### src/rtl/phase_freq_detector.sv
// Phase/frequency detector driving an up/down counter; lead width equals edge separation.
// Optional lock detector and lock_o port compiled in with PFD_LOCK_DETECT_EN.
module phase_freq_detector #(
  parameter int TIMEOUT_CYCLES = 255,
  parameter int LOCK_TOL       = 2,
  parameter int LOCK_COUNT     = 16
) (
  input  logic       fpga_clk_i,
  input  logic       reset_i,
  input  logic       ref_i,
  input  logic       fb_i,
  output logic [1:0] count_instr_o,
  output logic       clear_o,
  output logic       slip_o
`ifdef PFD_LOCK_DETECT_EN
  ,
  output logic       lock_o
`endif
);

  typedef enum logic [1:0] {IDLE = 2'b00, REF_LEAD = 2'b01, FB_LEAD = 2'b10} state_e;

  localparam logic [15:0] TO = 16'(TIMEOUT_CYCLES);

  state_e      state_q, state_d;
  logic [15:0] err_cnt_q, err_cnt_d, err_inc;
  logic [2:0]  ref_sync_q, fb_sync_q;
  logic [1:0]  arm_q, arm_d;
  logic [1:0]  count_q;
  logic        slip_q, slip_d, clear_q, clear_d;
  logic        ref_rise, fb_rise;

  // Edges are ignored while arm_q counts down so a level already high at reset is not an edge.
  assign ref_rise = ref_sync_q[1] & ~ref_sync_q[2] & (arm_q == 2'd0);
  assign fb_rise  = fb_sync_q[1]  & ~fb_sync_q[2]  & (arm_q == 2'd0);
  assign arm_d    = (arm_q != 2'd0) ? arm_q - 2'd1 : arm_q;
  assign err_inc  = (err_cnt_q >= TO) ? TO : err_cnt_q + 16'd1;

  always_comb begin
    state_d   = state_q;
    err_cnt_d = err_cnt_q;
    slip_d    = 1'b0;
    clear_d   = 1'b0;
    case (state_q)
      IDLE: begin
        if (ref_rise && !fb_rise) begin
          state_d   = REF_LEAD;
          err_cnt_d = '0;
        end else if (fb_rise && !ref_rise) begin
          state_d   = FB_LEAD;
          err_cnt_d = '0;
        end
      end
      REF_LEAD: begin
        if (fb_rise) begin
          state_d = IDLE;
        end else if (err_inc == TO) begin
          state_d   = IDLE;
          err_cnt_d = err_inc;
          slip_d    = 1'b1;
          clear_d   = 1'b1;
        end else begin
          err_cnt_d = err_inc;
          slip_d    = ref_rise;
        end
      end
      FB_LEAD: begin
        if (ref_rise) begin
          state_d = IDLE;
        end else if (err_inc == TO) begin
          state_d   = IDLE;
          err_cnt_d = err_inc;
          slip_d    = 1'b1;
          clear_d   = 1'b1;
        end else begin
          err_cnt_d = err_inc;
          slip_d    = fb_rise;
        end
      end
      default: state_d = IDLE;
    endcase
  end

  always_ff @(posedge fpga_clk_i) begin
    if (reset_i) begin
      state_q    <= IDLE;
      err_cnt_q  <= '0;
      count_q    <= 2'b00;
      slip_q     <= 1'b0;
      clear_q    <= 1'b1;
      ref_sync_q <= '0;
      fb_sync_q  <= '0;
      arm_q      <= 2'd3;
    end else begin
      state_q    <= state_d;
      err_cnt_q  <= err_cnt_d;
      count_q    <= state_d;
      slip_q     <= slip_d;
      clear_q    <= clear_d;
      ref_sync_q <= {ref_sync_q[1:0], ref_i};
      fb_sync_q  <= {fb_sync_q[1:0], fb_i};
      arm_q      <= arm_d;
    end
  end

  assign count_instr_o = count_q;
  assign clear_o       = clear_q;
  assign slip_o        = slip_q;

`ifdef PFD_LOCK_DETECT_EN
  localparam int             LCW  = $clog2(LOCK_COUNT + 1);
  localparam logic [15:0]    TOL  = 16'(LOCK_TOL);
  localparam logic [LCW-1:0] LCNT = LCW'(LOCK_COUNT);

  logic [LCW-1:0] lock_cnt_q, lock_cnt_d;
  logic           lock_q, lock_d, cmp_done, cmp_ok;

  // A comparison completes when the lagging edge arrives; simultaneous edges in IDLE are width 0.
  always_comb begin
    cmp_done   = ((state_q == IDLE) & ref_rise & fb_rise) |
                 ((state_q == REF_LEAD) & fb_rise) |
                 ((state_q == FB_LEAD) & ref_rise);
    cmp_ok     = (state_q == IDLE) | (err_cnt_q < TOL);
    lock_cnt_d = lock_cnt_q;
    lock_d     = lock_q;
    if (slip_d || (cmp_done && !cmp_ok)) begin
      lock_cnt_d = '0;
      lock_d     = 1'b0;
    end else if (cmp_done) begin
      if (lock_cnt_q != LCNT) lock_cnt_d = lock_cnt_q + LCW'(1);
      lock_d = (lock_cnt_d == LCNT);
    end
  end

  always_ff @(posedge fpga_clk_i) begin
    if (reset_i) begin
      lock_cnt_q <= '0;
      lock_q     <= 1'b0;
    end else begin
      lock_cnt_q <= lock_cnt_d;
      lock_q     <= lock_d;
    end
  end

  assign lock_o = lock_q;
`endif

endmodule

### config.mk
export PLATFORM = asap7
export DESIGN_NAME = phase_freq_detector
export DESIGN_NICKNAME = d
export VERILOG_FILES = /design/src/rtl/phase_freq_detector.sv
export SDC_FILE = /design/constraint.sdc
export NUM_CORES = 1
export LEC_CHECK = 0
export BUFFER_PORTS_ARGS = -buffer_cell BUFx2_ASAP7_75t_R
export CAP_MARGIN = 5
export CORE_ASPECT_RATIO = 1.5
export CORE_MARGIN = 2
export CORE_UTILIZATION = 57
export CORNER = TC
export DETAILED_ROUTE_END_ITERATION = 12
export GPL_TIMING_DRIVEN = 1
export PLACE_DENSITY = 0.78
export RECOVER_POWER = 100
export SETUP_SLACK_MARGIN = 20.0
export SYNTH_ARGS = -nofsm -noshare
export SYNTH_HDL_FRONTEND = slang
export SYNTH_SLANG_ARGS = --single-unit
### constraint.sdc
# times in ps, capacitances in fF
create_clock -name fpga_clk_i -period 361 [get_ports fpga_clk_i]
set_input_delay 72.2 -clock fpga_clk_i [delete_from_list [all_inputs] [get_ports fpga_clk_i]]
set_output_delay 72.2 -clock fpga_clk_i [all_outputs]
set_load 5 [all_outputs]
# After elaboration in Yosys (flattened, before gate mapping)
# Cells that the tools add are included.
[word_totals]
out_inout_bits = 4
register_bits = 28
input_bits = 4
wordCells = 52
[classes]
n_lt_le_gt_ge = 1
addsub = 2
n_bitwise = 6
eq_ne = 6
n_mux = 21
n_reduce_logical = 9
[op_table]
columns = ["op", "n"]
rows = [
  ["16-bit two-way mux", 5],
  ["16-bit one-hot mux with 3 select lines", 1],
  ["16-bit by 1-bit adder with 16-bit output (second input constant)", 1],
  ["16-bit by 8-bit equality test with 1-bit output (second input constant)", 1],
  ["16-bit by 8-bit greater-or-equal comparator with 1-bit output (second input constant)", 1],
  ["2-bit two-way mux", 5],
  ["1-bit two-way mux", 7],
  ["2-bit one-hot mux with 3 select lines", 1],
  ["1-bit bitwise AND", 4],
  ["2-bit zero test", 2],
  ["2-bit inequality test (second input constant)", 2],
  ["1-bit one-hot mux with 2 select lines", 2],
  ["4-bit AND reduction", 1],
  ["3-bit inequality test (second input constant)", 1],
  ["3-bit nonzero test", 1],
  ["2-bit by 1-bit equality test with 1-bit output (second input constant)", 1],
  ["2-bit equality test (second input constant)", 1],
  ["1-bit logical AND", 2],
  ["1-bit zero test", 2],
  ["1-bit NOT", 2],
  ["2-bit nonzero test", 1],
  ["2-bit by 1-bit subtractor with 2-bit output (second input constant)", 1],
]

# Logic depth before layout (Yosys ltp)
# Gate-level depths: netlist (run 1).
[logic_depth]
ltp_word = 8
depth_mapped = 6
depth_no_buf = 5

# Worst setup path before layout (run 1)
# No wires, ideal clock.
[synth_path]
path_kind = "register to register"
startpoint = "reg err_cnt_q[4]"
endpoint = "reg slip_q, in the netlist slip_o"
setup_time_ps = 20.4
t_arrival_ps = 241.4
n_path_buf = 0
slack_ps = 99.1
synth_period_minus_slack_ps = 261.9
path_stages_with_launch = 6
t_required_ps = 340.6
path_cell_list = "DFFHQNx1 > OR5x1 > OR3x1 > AND2x2 > OR5x1 > NAND2x1"
[synth_between]
elab_chain_cells = 6
word_cells_on_any_way = 9
classes_between = "add/sub (1); order compare (1); eq/ne (1); mux (6)"
[synth_lines]
columns = ["element", "line_no", "text"]
rows = [
  ["from (decl)", "26", "logic [15:0] err_cnt_q, err_cnt_d, err_inc;"],
  ["from (signal assigned)", "96", "err_cnt_q <= err_cnt_d;"],
  ["16-bit by 1-bit adder with 16-bit output or 16-bit by 8-bit greater-or-equal comparator with 1-bit output (tied branches)", "37", "assign err_inc = (err_cnt_q >= TO) ? TO : err_cnt_q + 16'd1;"],
  ["16-bit two-way mux *", "37", ""],
  ["16-bit by 8-bit equality test with 1-bit output *", "57, 70", ""],
  ["1-bit two-way mux (on tied branches)", "70, 57", ""],
  ["1-bit two-way mux (on tied branches)", "68, 55", ""],
  ["1-bit one-hot mux with 2 select lines *", "44", "case (state_q)"],
  ["to (signal assigned)", "98", "slip_q <= slip_d;"],
  ["to (decl)", "30", "logic slip_q, slip_d, clear_q, clear_d;"],
]
# Mark *: on every way between the ends. The rest lies on a longest branch, timed or not.
# A chain may end at the register's enable or synchronous reset.

# Final worst setup path (run 1)
# Ends and elaborated chain as after synthesis.

==> results of run 1 <==
-- path summary, 6_finish.rpt --
check                                endpoint  slack, ps  depth (start not counted)
worst max-delay path                   slip_o         87                          5
worst min-delay path             fb_sync_q[0]         36                          2
worst max register to register         slip_o         87                          5
worst min register to register  ref_sync_q[1]         49                          1
-- state kept, by name, summed over array words and instances, names as in the netlist --
name and count:
fb_sync_q 3, slip_o 1, count_instr_o 2, arm_q 2, err_cnt_q 8, clear_o 1, ref_sync_q 3
-- per-stage QoR --
stage | power [uW] | util | setup WS, ps | cells | cell area (um2)
2_1_floorplan | 77.8 | - | 99.1 | 109 | 14.4
3_3_place_gp | 79.2 | 0.660 | 93.7 | 156 | 15.9
3_5_place_dp | 79.3 | 0.660 | 89.7 | 156 | 15.9
4_1_cts | 108 | 0.672 | 87.9 | 160 | 16.2
5_1_grt | 110 | 0.672 | 83.9 | 160 | 16.2
6_report | 107 | 0.672 | 86.6 | 160 | 16.2
-- power breakdown --
group	total, uW	switching, uW	internal, uW
clock network	31.0	21.2	9.80
registers	68.4	1.78	66.6
logic	7.95	4.83	3.12
total	107	27.8	79.5
-- Yosys cell counts --
master,n,area (um2)
NOR2x1,11,0.962
OAI21x1,1,0.117
INVx1,12,0.525
AOI211x1,1,0.175
DFFHQNx1,20,5.83
AOI21x1,3,0.350
AND3x1,1,0.0875
AO31x2,1,0.233
OR4x1,1,0.102
BUFx3,1,0.0875
AND2x2,4,0.350
OA21x2,6,0.612
OR5x1,2,0.233
OR2x2,9,0.787
XOR2x2,1,0.160
AND4x1,1,0.102
AOI221x1,1,0.204
XNOR2x2,2,0.321
OA31x2,1,0.219
BUFx2,3,0.219
AO32x1,4,0.467
OR3x1,8,0.700
AOI22x1,4,0.583
NAND2x1,6,0.525
AO21x1,5,0.437
-- layout make-up --
class | count | area [um2]
Fill cell | 129 | 7.89
Multi-Input combinational cell | 73 | 7.73
Sequential cell | 20 | 5.83
Tap cell | 44 | 1.28
Inverter | 12 | 0.525
Timing Repair Buffer | 7 | 0.510
Clock buffer | 3 | 0.219
Clock inverter | 1 | 0.0729
-- cell families after synthesis --
group                  after synthesis  synth area share
flip-flops                          20             0.405
AND/OR/NAND/NOR                     43             0.267
buffers and inverters               16            0.0578
AO/OA/AOI/OAI                       27             0.236
XOR/XNOR                             3            0.0334
-- per-layer routing --
| layer | global-route usage | wire length [um] | up-vias |
|---|---|---|---|
| M1 | - | - | 387 |
| M2 | 0.0612 | 81 | 507 |
| M3 | 0.0696 | 114 | 31 |
| M4 | 0.0137 | 13 | 7 |
| M5 | 0.0107 | 5 | 0 |
| M6 | 0 | 0 | 0 |
| M7 | 0 | 0 | - |
==> results.sh, run 1 <==
export IMPL_status="completed"
export IMPL_clockBufferDepth=2
export IMPL_hp_class="primary input to flop"
export IMPL_cp_required_ps=397
export IMPL_power_leakage_uw=0.0137
export IMPL_grt_use_total=0.0321
export IMPL_area_growth_pct=12.4
export IMPL_synthCells=109
export IMPL_wl_um=214
export IMPL_postCtsSetupBuffers=0
export IMPL_min_delay_start="fb_i"
export IMPL_crit_slowest_cell="DFFHQNx1"
export IMPL_route_vias_total=932
export IMPL_fin_worst_skew_ps=5.03
export IMPL_max_stage_delay_ps=75
export IMPL_hpwl_um=158
export IMPL_cts_root_buf="BUFx2"
export IMPL_htreeDepth=1
export IMPL_final_cell_mix="DFFHQNx1 (20), INVx1 (12), NOR2x1 (11), BUFx2 (10), OR2x2 (9)"
export IMPL_ios=8
export IMPL_grt_start_max_net_pins=14
export IMPL_whs_ps=35.7
export IMPL_powerDensity_nw_per_um2=6640
export IMPL_rsz0062_at_grt="no"
export IMPL_crit_type="flop to flop"
export IMPL_num_nets_final=121
export IMPL_ys_seq_elements=20
export IMPL_yosysUniqueCellTypes=25
export IMPL_seq_area_frac_synth=0.405
export IMPL_vdd_drop_max_mv=2.88
export IMPL_start_kind="flop"
export IMPL_fin_crit_ps=274
export IMPL_die_w_um=8.10
export IMPL_clock_latency_ps=48
export IMPL_slew_violations=0
export IMPL_worstPathCellList="OR5x1, OR3x1, AND2x2, OR5x1, NAND2x1"
export IMPL_grt_overflow=0
export IMPL_cp_top_family="simple AND/OR/NAND/NOR gates"
export IMPL_die_y_um=10.2
export IMPL_fmax_mhz=3640
export IMPL_post_cts_resize_count=0
export IMPL_wl_per_cell_um=1.34
export IMPL_ant_nets=0
export IMPL_drt_pass1_iterations=3
export IMPL_tightest_slew_ps=91.5
export IMPL_cts_hold_buf=0
export IMPL_initial_core_util=0.598
export IMPL_drv_cap=0
export IMPL_setup_viol=0
export IMPL_critPathArrivalTime_ps=310
export IMPL_place_congestion=0.514
export IMPL_layout_commonest_cell="DFFHQNx1"
export IMPL_crit_buf_inv=0
export IMPL_r2r_start="err_cnt_q[4]"
export IMPL_finalHoldViolCount=0
export IMPL_yosys_warnings=1
export IMPL_post_route_period_util=0.760
export IMPL_antenna_cells=0
export IMPL_synth_nets=113
export IMPL_rows=22
export IMPL_vias_per_cell=5.83
export IMPL_path_max_fanout=6
export IMPL_setup_tns_ps=0
export IMPL_grt_pass1_wl_um=355
export IMPL_crit_top_cell="OR5x1"
export IMPL_route_detailed_drc=0
export IMPL_cts_sinks=20
export IMPL_cts_buffers=3
export IMPL_drive_gt1_frac=0.302
export IMPL_drtIter0Drc=36
export IMPL_avgSynthCellArea_um2=0.132
export IMPL_die_area_um2=82.3
export IMPL_syn_area_um2=14.4
export IMPL_port_buffer_count=7
export IMPL_clk_pin_slew_ps=37
export IMPL_crit_path_start="err_cnt_q[4]"
export IMPL_endpoint_kind="flop"
export IMPL_maxSlewHeadroom=0.714
export IMPL_core_um2=24.1
export IMPL_tritoncts="done"
export IMPL_grt_pass1_vias=897
Power figures use the tool's default switching activity.
==> run 2: changes to the inputs <==
- clock period: 361 -> 280 ps (I/O delays scaled with it)
==> run 2 against run 1 <==
Maximum frequency rose by 6.5%. First-iteration DRC count fell by 67%. Clock-buffer cell count did not move. Sequential power rose by 28%. Sequential share of layout area fell by 1.3 points. Cell count rose by 4.4%. Register-to-register slack got worse by 64 ps. Cell area rose by 3.7%. Critical path depth did not move. Non-clock buffer count rose by 7. Critical endpoint is now err_cnt_q[6].
==> results.sh, run 2 (synthesis gave the netlist of run 1 again) <==
export IMPL_r2r_cells=5
export IMPL_wl_um=229
export IMPL_maxSlewHeadroom=0.713
export IMPL_grt_use_total=0.0355
export IMPL_cts_root_buf="BUFx2"
export IMPL_worstPathCellList="AND2x2, AND3x1, OR3x1, AO32x1, AOI221x1"
export IMPL_holdPathStages=2
export IMPL_route_vias_total=943
export IMPL_slew_violations=0
export IMPL_drive_gt1_frac=0.341
export IMPL_crit_buf_inv=0
export IMPL_wl_per_cell_um=1.37
export IMPL_cp_num_cells=5
export IMPL_routedLengthm2_um=81
export IMPL_num_nets_final=128
export IMPL_m4_usage=0.0152
export IMPL_whs_ps=19.6
export IMPL_start_kind="flop"
export IMPL_internal_power_uw=103
export IMPL_placed_area_um2=16.4
export IMPL_dr_wl_m3_um=124
export IMPL_critPathArrivalTime_ps=290
export IMPL_post_route_period_util=0.920
export IMPL_drt_pass1_iterations=2
export IMPL_layout_commonest_cell="DFFHQNx1"
export IMPL_wl_m4_um=17
export IMPL_clk_pin_slew_ps=38
export IMPL_grtUsagem3=0.0772
export IMPL_busiest_layer="M3"
export IMPL_path_max_fanout=10
export IMPL_initial_core_util=0.598
export IMPL_final_area_um2=16.8
export IMPL_p_sw_uw=36.3
export IMPL_place_congestion=0.507
export IMPL_final_cell_mix="DFFHQNx1 (20), INVx1 (12), NOR2x1 (11), BUFx2 (11), OR2x2 (9)"
export IMPL_rows=22
export IMPL_cts_buffers=3
export IMPL_seqPwrFrac=0.627
export IMPL_die_y_um=10.2
export IMPL_use_m2=0.0675
export IMPL_drv_cap=0
export IMPL_cp_top_family="simple AND/OR/NAND/NOR gates"
export IMPL_setup_tns_ps=0
export IMPL_die_w_um=8.10
export IMPL_cts_sinks=20
export IMPL_fin_ws_ps=22.5
export IMPL_p_sw_frac=0.260
export IMPL_grt_overflow=0
export IMPL_max_stage_delay_ps=62
export IMPL_tritoncts="done"
export IMPL_core_um2=24.1
export IMPL_cp_required_ps=312
export IMPL_fmax_mhz=3880
export IMPL_tightest_slew_ps=91.8
export IMPL_htreeDepth=1
export IMPL_rsz0062_at_grt="yes"
export IMPL_largest_register="err_cnt_q"
export IMPL_drtIter0Drc=12
export IMPL_hpwl_um=175
export IMPL_grt_pass1_wl_um=387
export IMPL_antenna_cells=0
export IMPL_grt_pass1_vias=926
export IMPL_die_area_um2=82.3
export IMPL_hp_class="primary input to flop"
export IMPL_crit_slowest_cell="OR3x1"
export IMPL_ios=8
export IMPL_cts_hold_buf=0
export IMPL_crit_type="flop to flop"
export IMPL_largest_register_ffs=8
export IMPL_p_clk_frac=0.288
export IMPL_fin_crit_ps=258
export IMPL_fin_worst_skew_ps=4.81
export IMPL_route_detailed_drc=0
export IMPL_status="completed"
export IMPL_vdd_drop_max_mv=4.08
export IMPL_clock_latency_ps=48
export IMPL_port_buffer_count=7
export IMPL_setup_viol=0
export IMPL_endpoint_kind="flop"
export IMPL_pre_cts_ws_ps=24.8
export IMPL_power_leakage_uw=0.0149
export IMPL_clockBufferDepth=2
export IMPL_finalHoldViolCount=0
export IMPL_top_regs="err_cnt_q x8, fb_sync_q x3, ref_sync_q x3"
export IMPL_area_growth_pct=16.5
export IMPL_grt_start_max_net_pins=14
export IMPL_vias_per_cell=5.65
export IMPL_pwr_share_comb=0.085
export IMPL_powerDensity_nw_per_um2=8320
export IMPL_ant_nets=0
==> run 2: changes by cell type in the layout (fill, tap and decap cells not counted), sizes merged <==
cell / change
BUF: +7
==> run 2: final cells by class <==
class                   instances  area, um2
inverters                      12      0.525
clock inverters                 1     0.0729
clock buffers                   3      0.219
multi-input cells              73       7.73
repair buffers                 14       1.11
well taps                      44       1.28
flip-flops and latches         20       5.83
fillers                       130       7.29
==> run 2: repair_timing <==
| item | CTS | global route |
|---|---|---|
| resized for setup | 0 | 1 |
| setup endpoints to repair | 0 | 2 |
| setup buffers | 0 | 1 |
==> run 2: worst paths after layout <==
| kind | startpoint | to | slack, ps |
|---|---|---|---|
| max reg2reg | arm_q[1] | err_cnt_q[6] | 22 |
| min | ref_i | ref_sync_q[0] | 20 |
| max | arm_q[1] | err_cnt_q[6] | 22 |
| min reg2reg | ref_sync_q[0] | ref_sync_q[1] | 48 |
==> run 2: power groups by stage <==
stage | sequential [uW] | combinational [uW] | clock [uW]
2_1_floorplan | 91.7 | 8.61 | 0
3_3_place_gp | 91.3 | 11.8 | 0
3_5_place_dp | 91.3 | 12.1 | 0
4_1_cts | 87.6 | 12.1 | 40.5
5_1_grt | 87.7 | 12.5 | 42.7
6_report | 87.5 | 11.9 | 40.2
==> run 2: per-stage QoR <==
stage / total power (uW) / instances / util
after global routing: 143 / 167 / 0.697
final: 140 / 167 / 0.697
after detailed placement: 103 / 162 / 0.682
after CTS: 140 / 166 / 0.694
after floorplan: 100 / 109 / -
after global placement: 103 / 162 / 0.682
==> run 2: per-layer routing <==
layer / part of all wire / up-vias
M7: 0 / -
M6: 0 / 0
M5: 0.022 / 0
M4: 0.074 / 7
M3: 0.54 / 41
M2: 0.35 / 494
M1: - / 401
